File: src/rtl/sorted_array_serializer.sv
// -----------------------------------------------------------------------------
// sorted_array_serializer
//
// Captures one N-element signed array (normally the sorter's output bus) under
// a valid/ready handshake, then streams the elements out one per cycle, index 0
// first, on a valid/ready stream with a last marker. While capturing, it also
// checks that the frame is in the expected order. The verdict is flagged on
// order_err_o for every beat of that frame; the check never alters the data.
//
// Handshake rule (both sides): a transfer happens on a rising clk edge where
// valid and ready are both 1. A producer holds valid and its payload stable
// until that edge. ready_o depends only on state and ready_i, never on valid_i.
//
// Ports:
//   clk_i        in   clock, rising edge
//   rst_ni       in   asynchronous active-low reset
//   array_i      in   N x W signed frame, element 0 first
//   valid_i      in   array_i holds a frame to capture
//   ready_o      out  a frame can be captured this cycle
//   data_o       out  current element (0 when idle)
//   valid_o      out  data_o/index_o/last_o/order_err_o are valid
//   ready_i      in   downstream accepts the current element
//   last_o       out  current element is index N-1
//   index_o      out  index of the current element
//   order_err_o  out  captured frame violated the DESCEND order
//   state_o      out  debug: FSM state (0 = IDLE, 1 = SEND)
// -----------------------------------------------------------------------------
module sorted_array_serializer #(
   parameter int N       = 8,
   parameter int W       = 32,
   parameter bit DESCEND = 1'b0,
   localparam int IDX_W  = $clog2(N)
) (
   input  logic                clk_i,
   input  logic                rst_ni,
   input  logic signed [W-1:0] array_i [N],
   input  logic                valid_i,
   output logic                ready_o,
   output logic signed [W-1:0] data_o,
   output logic                valid_o,
   input  logic                ready_i,
   output logic                last_o,
   output logic [IDX_W-1:0]    index_o,
   output logic                order_err_o,
   output logic                state_o
);

   typedef enum logic {
      IDLE = 1'b0,
      SEND = 1'b1
   } state_t;

   state_t              r_state;
   state_t              w_state_nxt;
   logic [IDX_W-1:0]    r_index;
   logic [IDX_W-1:0]    w_index_nxt;
   logic signed [W-1:0] r_mem [N];
   logic                r_err;
   logic                w_capture;
   logic                w_last;
   logic                w_order_err;

   assign w_last = (r_state == SEND) && (r_index == IDX_W'(N - 1));

   // Adjacent-pair signed comparison over the incoming frame; equal
   // neighbours are legal in either direction.
   always_comb begin
      w_order_err = 1'b0;
      for (int i = 0; i < N - 1; i++) begin
         if (DESCEND) begin
            if (array_i[i] < array_i[i+1]) w_order_err = 1'b1;
         end else begin
            if (array_i[i] > array_i[i+1]) w_order_err = 1'b1;
         end
      end
   end

   // Next-state and capture decision. The last accepted beat may capture a
   // new frame in the same cycle, which keeps back-to-back frames bubble-free.
   always_comb begin
      w_state_nxt = r_state;
      w_index_nxt = r_index;
      w_capture   = 1'b0;
      case (r_state)
         IDLE: begin
            if (valid_i) begin
               w_capture   = 1'b1;
               w_state_nxt = SEND;
               w_index_nxt = '0;
            end
         end
         SEND: begin
            if (ready_i) begin
               if (w_last) begin
                  w_index_nxt = '0;
                  if (valid_i) begin
                     w_capture   = 1'b1;
                     w_state_nxt = SEND;
                  end else begin
                     w_state_nxt = IDLE;
                  end
               end else begin
                  w_index_nxt = r_index + IDX_W'(1);
               end
            end
         end
         default: begin
            w_state_nxt = IDLE;
            w_index_nxt = '0;
         end
      endcase
   end

   always_ff @(posedge clk_i or negedge rst_ni) begin
      if (!rst_ni) begin
         r_state <= IDLE;
         r_index <= '0;
         r_err   <= 1'b0;
      end else begin
         r_state <= w_state_nxt;
         r_index <= w_index_nxt;
         if (w_capture) r_err <= w_order_err;
      end
   end

   // Frame storage needs no reset: it is only read while in SEND, which is
   // reachable only through a capture.
   always_ff @(posedge clk_i) begin
      if (w_capture) begin
         for (int i = 0; i < N; i++) r_mem[i] <= array_i[i];
      end
   end

   assign valid_o     = (r_state == SEND);
   assign ready_o     = (r_state == IDLE) || (ready_i && w_last);
   assign last_o      = w_last;
   assign index_o     = r_index;
   assign data_o      = valid_o ? r_mem[r_index] : '0;
   assign order_err_o = valid_o & r_err;
   assign state_o     = r_state;

endmodule

File: config.mk
export PLATFORM = ihp-sg13g2
export DESIGN_NAME = sorted_array_serializer
export DESIGN_NICKNAME = d
export VERILOG_FILES = /design/src/rtl/sorted_array_serializer.sv
export SDC_FILE = /design/constraint.sdc
export NUM_CORES = 1
export LEC_CHECK = 0
export BUFFER_PORTS_ARGS = -buffer_cell sg13g2_buf_2
export CAP_MARGIN = 0
export CORE_MARGIN = 24
export CORE_UTILIZATION = 40
export DETAILED_ROUTE_END_ITERATION = 10
export PLACE_DENSITY_LB_ADDON = 0.12
export SLEW_MARGIN = 15
export SYNTH_ARGS = -nofsm -noshare
export SYNTH_HDL_FRONTEND = slang
export SYNTH_SLANG_ARGS = --single-unit
File: constraint.sdc
create_clock -name clk_i -period 1.35 [get_ports clk_i]
set_input_delay 0.0675 -clock clk_i [delete_from_list [all_inputs] [get_ports clk_i]]
set_output_delay 0.0675 -clock clk_i [all_outputs]
set_load 0.02 [all_outputs]
==> results of run 1 <==
[worst paths after layout]
check	startpoint	endpoint	slack, ns	cells after the start
worst max-delay path	array_i[191]	r_err	-0.13	11
worst min-delay path	array_i[226]	r_mem[0][2]	0.03	2
worst max register to register	index_o[1]	r_err	-0.07	10
worst min register to register	r_mem[3][27]	r_mem[3][27]	0.31	1
max in group asynchronous	rst_ni	r_err	0.89	2
min in group asynchronous	rst_ni	index_o[1]	0.44	2
[critical path, delay by kind of cell]
kind / cells / cell delay (ns)
and+or+nand+nor: 4 / 0.60
buffers and inverters: 3 / 0.63
xor gates and xnor gates: 1 / 0.11
AOI/OAI and AO/OA: 3 / 0.22
[routing by layer]
metal	vias to the layer above	global-route usage	wire, um
Metal5	-	0	44
Metal4	10	0.006472	3408
Metal3	383	0.1776	42610
Metal2	7683	0.2602	49290
Metal1	8666	-	-
[cell families after synthesis]
logic type,after synthesis
muxes,320
DFF,261
AOI/OAI and AO/OA,266
other,1
buffers and inverters,362
xor gates and xnor gates,120
and+or+nand+nor,588
[power breakdown]
part           total, mW  internal [mW]  switching (mW)
clock               7.95           5.33            2.62
sequential          17.1           15.7            1.44
combinational       14.6           9.11            5.54
total               39.7           30.1            9.60
[state kept, by name, indices dropped and copies added (netlist names)]
signal and flops:
index_o 3, r_err 1, r_mem 256, state_o 1
[synthesized netlist by cell type, drive strengths merged]
cell	count	area share
a21o	17	0.0066
a21oi	84	0.023
a221oi	46	0.021
a22oi	28	0.0093
and2	15	0.0042
and3	4	0.0016
and4	11	0.0049
buf	253	0.065
dfrbpq	261	0.39
inv	109	0.018
mux2	256	0.14
mux4	64	0.075
nand2	80	0.018
nand2b	163	0.045
nand3	26	0.0073
nand3b	11	0.0043
nand4	30	0.010
nor2	55	0.012
nor2b	100	0.028
nor3	31	0.0086
nor4	48	0.018
o21ai	91	0.025
or2	7	0.0020
or3	2	0.00078
or4	5	0.0022
tiehi	1	0.00022
xnor2	40	0.018
xor2	80	0.036
[final cells by class]
type	instances	area, um^2	share of cell area
Inverter	109	595.1	0.01308
Timing Repair Buffer	968	10710	0.2354
Multi-Input combinational cell	1294	17310	0.3803
Clock buffer	50	2246	0.04935
Tie cell	256	1858	0.04082
Sequential cell	261	12790	0.2811
[per-stage QoR]
stage	util	cell area, um^2	hold WS (ns)	setup WS [ns]	TNS [ns]
global route	0.5707	45510	0.005136	-0.1925	-2.229
detailed placement	0.5032	40130	0.2772	-0.5545	-9.839
global placement	0.5032	40130	0.2772	-0.5640	-10.82
finish	0.5707	45510	0.03475	-0.1250	-0.1308
floorplan	-	34720	0.1643	-0.1737	-34.85
CTS	0.5492	43800	0.0007240	-0.06703	-0.2143
[timing repair]
action,CTS,global route
endpoints found under the setup margin,196,250
resized for setup,148,149
pin swaps,15,24
hold buffers,24,0
hold endpoints to repair,28,0
setup buffers,3,17
==> impl_results.md, run 1 <==
* Max-fanout violation count at 0
* Mux cell area share after synthesis at 0.2178
* Nets@finish at around 3,200
* Share of cells above drive strength 1 at 0.2086
* Fmax at 677.9 MHz
* Cell Count, Final, Fillers Out at 2,938
* CP startpoint kind: input pin
* Pin count of the biggest net entering global routing at 9
* Io pins at 300
* Final Setup Violations at 2
* Root Buffer: buf_16
* Setup crit end kind: register
* Clk buf depth at 3
* CTS Sinks at 261
* Gr usage total at 0.1089
* Diode count at 0
* RSZ-0062 raised after global routing: true
* Cell area after synthesis at 32,520 um^2
* Fill cell total of the finished layout at about 4,300
* H-tree levels at 3
* DRC at 0
* Port Buffers at around 300
* Total Power at 39.73 mW
* Commonest non-fill, non-tap cells in the layout: buf_1 (442), buf_2 (372), dfrbpq_1 (258)
* P_leak at 2500 nW
* Hold Path Class: in -> reg
* Crit Path Class: in -> reg
* Final Max Slew Viols at 0
* Register area share after synthesis at 0.3932
* RePlAce Congestion at 0.5323
* Clk_skew at 0.005775 ns
* Drt first pass iters at 4
* Dpl cells at 2,844
* Syn Inst Count at 1,918
* Rel. slew slack at 0.8349
* Distinct cells, synth at 32
* Via count of the first global-routing pass at ~18,000
* Die Ht at roughly 330 um
* CP required at 1.50 ns
* Max incr delay on CP at 0.39 ns
* DR iter-0 viols at ~960
* GRT Residual Overflow at 0
* Final period util at 1.093
* Crit Path Max Fanout at 4
* Commonest non-fill, non-tap cell in the layout: buf_1
* Warnings, synthesis at 1
* Area Overhead vs Synth at 39.95%
* Clock-pin slew on the worst setup and hold paths at 0.03 ns
* Largest family of logic cells by synthesized area: multiplexers
* Crit-path cells: dlygate4sd3_1 -> buf_2 -> xor2_1 -> nor4_1 -> nand4_1 -> buf_2 -> nor2_1 -> a221oi_1 -> a22oi_1 -> and4_1 -> a21oi_1
* Via density at about 5.7
* Die Area at 111,000 um^2
* Total of max-cap violations at 0
* Mapped Avg Cell Area at 16.96 um^2
* First-pass GRT wire length at 136,000 um
* Worst vdd ir at 0.02158 V
* Post-DRT Antenna Nets at 0
* WL per Instance at 32.46 um
* Tap cells at 0
* Simple-Gate Fraction of Synth Area at 0.1671
* Core area at 79,750 um^2
* Post-synthesis xor/xnor area fraction at 0.05356
* CTS tree: done
* Via count at around 17,000
* Die X at 333.1 um
* Clock latency on the worst-skew pair at 0.27 ns
* Setup ws final at -0.1250 ns
* Failing checks: negative setup slack
* CP arrival at between 1.5 and 2 ns
* Compound-gate portion of the synthesized area at 0.08533
* Pwr dens at 872.9 nW/um^2
* Initial antenna violation count at 0
* Row count at 74
* Num CTS Buffers at between 40 and 50
* Most frequent cell on the critical path: buf_2
* Detail Placement HPWL at 80,180 um
* Starting Density at 0.4078
* Seq cells post-synth at around 260
* Final WL at 95,350 um
* Final min period at 1.475 ns
* Slowest-stage cell, CP: dlygate4sd3_1
* Worst-margin pin slew at ~0.41 ns
* Final hold vios at 0
* Outcome: finished with violations
No activity file was read; power rests on OpenSTA's default activity.
==> run 2: changes to the inputs <==
- ABC_AREA: default -> 1
==> run 2 against run 1 <==
  * The flow still finishes with violations (negative setup slack)
  * Setup slack improved by 0.026 ns
  * Clock skew rose by 0.0011 ns
  * Non-clock buffer count rose by 131
  * Die area fell by 1.6%
  * Synthesized area fell by 1.8%
  * Power rose by 8.1%
  * Count of clock-buffer cells in the layout did not move
  * Sequential cell count did not move
  * Synthesized cell count rose by 30%
  * Sequential share of layout area fell by 3.6 points
  * Global-route usage rose by 1.4 points
  * Routed wire length rose by 14%
==> impl_results.md, run 2 <==
* Num CTS Buffers at 42 (unchanged)
* Crit. Startpoint: index_o[2] (was array_i[191])
* Share of cells above drive strength 1 at 0.3061 (was 0.2086)
* Instance count on the critical path at 8 (was 11)
* RSZ-0062 raised after global routing: true (unchanged)
* Worst r2r src: index_o[0] (was index_o[1])
* Internal power component at 30.62 mW (was 30.12 mW)
* Post-DRT Antenna Nets at 0 (unchanged)
* Final Setup Violations at 113 (was 2)
* Failing checks: negative setup slack (unchanged)
* H-tree levels at 3 (unchanged)
* Final period util at 1.074 (was 1.093)
* Cell family with most CP delay: buffers and inverters (unchanged)
* Post-synth top cells: nand2_1 (355), nor2_1 (350), a21oi_1 (299) (was dfrbpq_1 (261), mux2_1 (256), buf_1 (173))
* Detail Placement HPWL at 86,530 um (was 80,180 um)
* WHS Path Cells at 4 (was 2)
* Commonest non-fill, non-tap cell in the layout: buf_1 (unchanged)
* Clock latency on the worst-skew pair at 0.28 ns (was 0.27 ns)
* Distinct cells, synth at 38 (was 32)
* Die Ht at 330.5 um (was 333.1 um)
* RePlAce Congestion at 0.5748 (was 0.5323)
* Count leader, synth: nand2_1 (was dfrbpq_1)
* Setup crit end kind: output port (was register)
* Worst-margin pin slew at 0.4012 ns (was 0.4139 ns)
* P_leak at 2180 nW (was 2500 nW)
* CP arrival at 1.38 ns (was 1.62 ns)
* Tap cells at 0 (unchanged)
* Final Max Slew Viols at 0 (unchanged)
* Setup ws final at -0.09949 ns (was -0.1250 ns)
* CP required at 1.28 ns (was 1.50 ns)
* Sequential Power Share at 0.397 (was 0.431)
* Die X at 330.5 um (was 333.1 um)
* Pin count of the biggest net entering global routing at 9 (unchanged)
* CTS tree: done (unchanged)
* Reg2reg end: r_err (unchanged)
* Row count at 74 (unchanged)
* Cell area after synthesis at 31,930 um^2 (was 32,520 um^2)
* Max FFs per register at 256 (unchanged)
* CTS Sinks at 261 (unchanged)
* Pwr dens at 821.4 nW/um^2 (was 872.9 nW/um^2)
* Drt first pass iters at 5 (was 4)
* First-pass GRT wire length at 151,200 um (was 136,000 um)
* Worst Setup EP: data_o[28] (was r_err)
* Biggest register: r_mem (unchanged)
* Buf+Inv Stages, Crit Path at 5 (was 3)
* Io pins at 300 (unchanged)
* Syn Inst Count at 2,494 (was 1,918)
* WL per Instance at 29.03 um (was 32.46 um)
* Total of max-cap violations at 0 (unchanged)
* Clk_skew at 0.006827 ns (was 0.005775 ns)
* GRT Residual Overflow at 0 (unchanged)
* Starting Density at 0.4044 (was 0.4078)
* Clk buf depth at 3 (unchanged)
* Final min period at 1.449 ns (was 1.475 ns)
* Nets@finish at 4,008 (was 3,192)
* Cell accounting for the most synthesized area: dfrbpq_1 (unchanged)
* Comb power frac at 0.416 (was 0.369)
* CP startpoint kind: register (was input pin)
* Via count of the first global-routing pass at 20,690 (was 17,630)
* Outcome: finished with violations (unchanged)
* Warnings, synthesis at 1 (unchanged)
* Worst vdd ir at 0.02701 V (was 0.02158 V)
* Worst r2r path cells at 12 (was 10)
* Setup TNS at -2.652 ns (was -0.1308 ns)
* Hold Path Class: in -> reg (unchanged)
* Max incr delay on CP at 0.19 ns (was 0.39 ns)
* Final hold vios at 0 (unchanged)
* Rel. slew slack at 0.8400 (was 0.8349)
* Clock-pin slew on the worst setup and hold paths at 0.02 ns (was 0.03 ns)
* Mapped Avg Cell Area at 12.80 um^2 (was 16.96 um^2)
* Die Area at 109,300 um^2 (was 111,000 um^2)
* DRC at 0 (unchanged)
* Root Buffer: buf_16 (unchanged)
* Place WS at -0.3066 ns (was -0.5545 ns)
* DR iter-0 viols at 1,214 (was 955)
* Crit Path Class: reg -> out (was in -> reg)
* Final WL at 109,000 um (was 95,350 um)
* Core area at 78,950 um^2 (was 79,750 um^2)
* Crit-path cells: buf_2 -> buf_8 -> buf_8 -> buf_2 -> mux2_1 -> a22oi_1 -> a21oi_2 -> buf_8 (was dlygate4sd3_1 -> buf_2 -> xor2_1 -> nor4_1 -> nand4_1 -> buf_2 -> nor2_1 -> a221oi_1 -> a22oi_1 -> and4_1 -> a21oi_1)
* Final core occ at 0.6624 (was 0.5707)
* Crit Path Max Fanout at 8 (was 4)
* Fill cell total of the finished layout at 3,999 (was 4,320)
* Net Sw Frac at 0.2871 (was 0.2416)
* Fmax at 689.9 MHz (was 677.9 MHz)
* Synth area leaders: dfrbpq_1 (40%), a21oi_1 (8.5%), nand2_1 (8.1%) (was dfrbpq_1 (39%), mux2_1 (14%), mux4_1 (7.5%))
* Initial antenna violation count at 0 (unchanged)
* Total Power at 42.95 mW (was 39.73 mW)
* Slowest-stage cell, CP: dfrbpq_2 (was dlygate4sd3_1)
* Diode count at 0 (unchanged)
* Via density at 5.554 (was 5.698)
* Most frequent cell on the critical path: buf_8 (was buf_2)
* Register area share after synthesis at 0.4005 (was 0.3932)
* Seq cells post-synth at 261 (unchanged)
* Via count at 20,850 (was 16,740)
* Commonest non-fill, non-tap cells in the layout: buf_1 (420), buf_2 (333), nand2_1 (291) (was buf_1 (442), buf_2 (372), dfrbpq_1 (258))
* Area Overhead vs Synth at 63.77% (was 39.95%)
* Max-fanout violation count at 0 (unchanged)
* R2R Setup Slk at -0.07 ns (about the same)
* Clk pwr share at 0.187 (was 0.200)
* Gr usage total at 0.1229 (was 0.1089)
* Primary FF master, synth: dfrbpq_1 (unchanged)
* Switch Pwr at 12.33 mW (was 9.599 mW)
* Synth top area share at 0.4005 (was 0.3932)
* Port Buffers at 299 (unchanged)
run 2: kinds of logic after synthesis:
group,after synthesis,synth area share
compound gates,662,0.1977
flops,261,0.4005
simple gates,1021,0.2613
mux,30,0.01705
other cells,1,0.0002273
xor+xnor,19,0.008638
buf+inv,500,0.1146
run 2: layout make-up:
class                      count  area [um^2]  share of cell area
clock buffer                  50         2246             0.04295
multi-input combinational   1732        17150              0.3280
sequential                   261        12790              0.2446
timing repair buffer        1099        16100              0.3079
tie                          256         1858             0.03553
inverter                     356         2141             0.04094
run 2: repair_timing:
action / 4_1_cts / 5_1_grt
endpoints found under the setup margin: 95 / 284
hold buffers: 95 / 0
pin swaps: 53 / 58
gates resized for setup: 272 / 625
gates cloned: 0 / 0
endpoints found under the hold margin: 99 / 0
setup buffers: 23 / 53
run 2: metal layers:
metal	wire (um)	GRT usage	part of all wire
Metal4	5525	0.003645	0.051
Metal5	74	0	0.00068
Metal3	47320	0.1997	0.43
Metal2	56040	0.2983	0.51
run 2: through the flow:
step | instances | hold slack, ns | area (um^2)
floorplan | 2749 | 0.1603 | 33780
global placement | 3535 | 0.2491 | 40510
detailed placement | 3536 | 0.2509 | 40520
CTS | 3704 | 0.0001283 | 46560
global route | 3754 | 0.008335 | 52290
finish | 3754 | 0.04782 | 52290
run 2: worst min-delay path by stage:
stage                             from            to  slack (ns)
after floorplan                 rst_ni    index_o[0]        0.16
after global placement    array_i[252]  r_mem[0][28]        0.25
after detailed placement  array_i[252]  r_mem[0][28]        0.25
after CTS                   array_i[1]   r_mem[7][1]      0.0001
after global routing      array_i[174]  r_mem[2][14]       0.008
final                       array_i[8]   r_mem[7][8]        0.05
run 2: power by group through the flow:
| stage | Combinational, mW | Sequential (mW) | Clock (mW) |
|---|---|---|---|
| global placement | 11.4 | 16.8 | 0 |
| floorplan | 6.87 | 16.4 | 0 |
| finish | 17.9 | 17.1 | 8.02 |
| CTS | 14.9 | 16.8 | 8.03 |
| global route | 19.1 | 17.3 | 8.32 |
| detailed placement | 11.6 | 16.9 | 0 |
run 2: tightest hold or removal path: stages:
cell and delay (ns):
buf_2 0.06, inv_1 0.04, buf_1 0.07, a21oi_1 0.05
==> run 3: changes to the inputs <==
- ABC_AREA: 1 -> default
- PLACE_DENSITY: default -> 0.65
- PLACE_DENSITY_LB_ADDON: 0.12 -> default
==> run 3 against run 2 <==
  * The run still ends with negative setup slack unresolved
  * Sequential share of layout area grew 4.3 points
  * Power fell by 8.0%
  * Clock skew shrank 0.0017 ns
  * Combinational power down 20%
  * Clock power fell by 1%
  * Critical path depth is 2 higher
  * First-iteration DRC count down 15%
  * Sequential power about the same
  * Critical path type is now reg -> reg
==> impl_results.md, run 3 (synthesis gave the netlist of run 1 again) <==
* Core area at 79,750 um^2 (was 78,950 um^2)
* Biggest register: r_mem (unchanged)
* Net Sw Frac at 0.2456 (was 0.2871)
* Switch Pwr at 9.702 mW (was 12.33 mW)
* Setup ws final at -0.08055 ns (was -0.09949 ns)
* Clock latency on the worst-skew pair at 0.27 ns (was 0.28 ns)
* CP required at 1.49 ns (was 1.28 ns)
* Die X at 333.1 um (was 330.5 um)
* Share of cells above drive strength 1 at 0.2114 (was 0.3061)
* H-tree levels at 3 (unchanged)
* Max incr delay on CP at 0.19 ns (about the same)
* Final Max Slew Viols at 0 (unchanged)
* Root Buffer: buf_16 (unchanged)
* Dpl cells at 2,837 (was 3,536)
* Worst-margin pin slew at 0.3041 ns (was 0.4012 ns)
* Nets@finish at 3,177 (was 4,008)
* Clock-pin slew on the worst setup and hold paths at 0.03 ns (was 0.02 ns)
* Hold Path Class: in -> reg (unchanged)
* Commonest non-fill, non-tap cells in the layout: buf_1 (430), buf_2 (383), dfrbpq_1 (258) (was buf_1 (420), buf_2 (333), nand2_1 (291))
* Drt first pass iters at 5 (unchanged)
* P_leak at 2528 nW (was 2180 nW)
* Failing checks: negative setup slack (unchanged)
* CTS Sinks at 261 (unchanged)
* Worst vdd ir at 0.01313 V (was 0.02701 V)
* Crit Path Max Fanout at 6 (was 8)
* Max FFs per register at 256 (unchanged)
* GRT Metal3 Usage at 0.1787 (was 0.1997)
* Gr usage total at 0.1091 (was 0.1229)
* Final WL at 95,810 um (was 109,000 um)
* Num CTS Buffers at 42 (unchanged)
* Clk buf depth at 3 (unchanged)
* CTS tree: done (unchanged)
* First-pass GRT wire length at 136,600 um (was 151,200 um)
* Total of max-cap violations at 0 (unchanged)
* CP startpoint kind: register (unchanged)
* DR iter-0 viols at 1,034 (was 1,214)
* Slowest-stage cell, CP: dfrbpq_2 (unchanged)
* DRC at 0 (unchanged)
* CP arrival at 1.57 ns (was 1.38 ns)
* Reg2reg end: r_err (unchanged)
* Io pins at 300 (unchanged)
* Die Area at 111,000 um^2 (was 109,300 um^2)
* Final min period at 1.431 ns (was 1.449 ns)
* Die Ht at 333.1 um (was 330.5 um)
* Port Buffers at 299 (unchanged)
* Crit. Startpoint: index_o[0] (was index_o[2])
* Final Setup Violations at 34 (was 113)
* Diode count at 0 (unchanged)
* Detail Placement HPWL at 80,990 um (was 86,530 um)
* Clk_skew at 0.005081 ns (was 0.006827 ns)
* Crit-path cells: nand3_1 -> o21ai_1 -> and2_2 -> buf_2 -> buf_4 -> and4_1 -> a21oi_1 -> o21ai_1 -> and4_1 -> a21oi_1 (was buf_2 -> buf_8 -> buf_8 -> buf_2 -> mux2_1 -> a22oi_1 -> a21oi_2 -> buf_8)
* Rel. slew slack at 0.8787 (was 0.8400)
* Pwr dens at 887.9 nW/um^2 (was 821.4 nW/um^2)
* Area Overhead vs Synth at 36.79% (was 63.77%)
* Worst Setup EP: r_err (was data_o[28])
* Pin count of the biggest net entering global routing at 9 (unchanged)
* Max-fanout violation count at 0 (unchanged)
* Initial antenna violation count at 0 (unchanged)
* RePlAce Congestion at 0.5442 (was 0.5748)
* Final core occ at 0.5578 (was 0.6624)
* Tap cells at 0 (unchanged)
* Row count at 74 (unchanged)
* Commonest non-fill, non-tap cell in the layout: buf_1 (unchanged)
* Via count at 17,040 (was 20,850)
* RSZ-0062 raised after global routing: true (unchanged)
* Metal2 GRT Util at 0.2600 (was 0.2983)
* Fmax at 699.0 MHz (was 689.9 MHz)
* Setup crit end kind: register (was output port)
* Crit Path Class: reg -> reg (was reg -> out)
* Starting Density at 0.4078 (was 0.4044)
* R2R Setup Slk at -0.08 ns (was -0.07 ns)
* WL per Instance at 32.78 um (was 29.03 um)
* Via count of the first global-routing pass at 17,480 (was 20,690)
* Internal power component at 29.80 mW (was 30.62 mW)
* Sequential Power Share at 0.437 (was 0.397)
* Comb power frac at 0.363 (was 0.416)
* GRT Residual Overflow at 0 (unchanged)
* Worst r2r src: index_o[0] (unchanged)
* Cell Count, Final, Fillers Out at 2,923 (was 3,754)
* Worst r2r path cells at 10 (was 12)
* GR Metal4 Demand/Resource at 0.006244 (was 0.003645)
* Outcome: finished with violations (unchanged)
* Post-DRT Antenna Nets at 0 (unchanged)
* GRT busiest layer: Metal2 (unchanged)
* Final hold vios at 0 (unchanged)
* Clk pwr share at 0.200 (was 0.187)
* Final period util at 1.060 (was 1.074)
* Via density at 5.829 (was 5.554)
## run 3: changes by cell type in the layout (fill, tap and decap cells not counted), sizes merged, moves of 52 or more
| cell | previous run | this run |
|---|---|---|
| a21oi | 302 | 84 |
| a22oi | 80 | 28 |
| buf | 1054 | 984 |
| dlygate4sd3 | 95 | 19 |
| inv | 356 | 109 |
| mux2 | 30 | 256 |
| mux4 | 0 | 64 |
| nand2 | 381 | 80 |
| nand2b | 86 | 163 |
| nor2 | 363 | 55 |
| nor2b | 20 | 100 |
| o21ai | 242 | 91 |
| xor2 | 8 | 80 |
## run 3: metal layers
layer   routed length, um  vias up
Metal1                  -     8637
Metal4               4111        0
Metal5                  0        -
Metal2              48310     7874
Metal3              43390      528
## run 3: through the flow
step / TNS (ns) / cell area (um^2) / power [mW] / hold WS, ns / worst slack (ns)
finish: -0.4975 / 44490 / 39.50 / 0.03703 / -0.08055
global route: -13.47 / 44490 / 41.00 / 0.001256 / -0.1977
CTS: -0.7246 / 43600 / 38.01 / 0.00009334 / -0.08549
detailed placement: -20.98 / 40010 / 28.61 / 0.2488 / -0.5400
global placement: -16.79 / 40010 / 28.28 / 0.2450 / -0.5618
floorplan: -34.85 / 34720 / 24.81 / 0.1643 / -0.1737
## run 3: cell type report
| class | count | area, um^2 |
|---|---|---|
| Clock buffer | 50 | 2246 |
| Timing Repair Buffer | 953 | 9673 |
| Multi-Input combinational cell | 1294 | 17330 |
| Inverter | 109 | 593.3 |
| Fill cell | 4370 | 35270 |
| Tie cell | 256 | 1858 |
| Sequential cell | 261 | 12790 |
## run 3: worst min-delay path by stage
stage / from / end / slack [ns] / depth (start not counted)
final: array_i[83] / r_mem[5][19] / 0.04 / 2
after global routing: array_i[63] / r_mem[6][31] / 0.001 / 2
after CTS: array_i[253] / r_mem[0][29] / 0.00009 / 2
after detailed placement: valid_i / state_o / 0.25 / 2
after global placement: valid_i / state_o / 0.24 / 2
after floorplan: rst_ni / index_o[2] / 0.16 / 0
## run 3: worst max-delay path, delay by kind of cell (launching register included)
kind                   cells  cell delay [ns]
DFF                        1             0.19
AOI/OAI and AO/OA          4             0.30
buffers and inverters      2             0.24
and+or+nand+nor            4             0.59
## run 3: repair_timing
item / in CTS / in global routing
hold buffers: 17 / 2
hold endpoints to repair: 17 / 2
setup buffers: 9 / 13
pin swaps: 11 / 25
endpoints found under the setup margin: 233 / 250
resized for setup: 165 / 93
## run 3: power by group through the flow
stage                     combinational (mW)  sequential (mW)  clock, mW
after global placement                  11.1             17.2          0
after floorplan                         8.26             16.5          0
after detailed placement                11.3             17.3          0
after global routing                    15.2             17.6       8.24
after CTS                               12.8             17.3       7.94
final                                   14.3             17.3       7.91
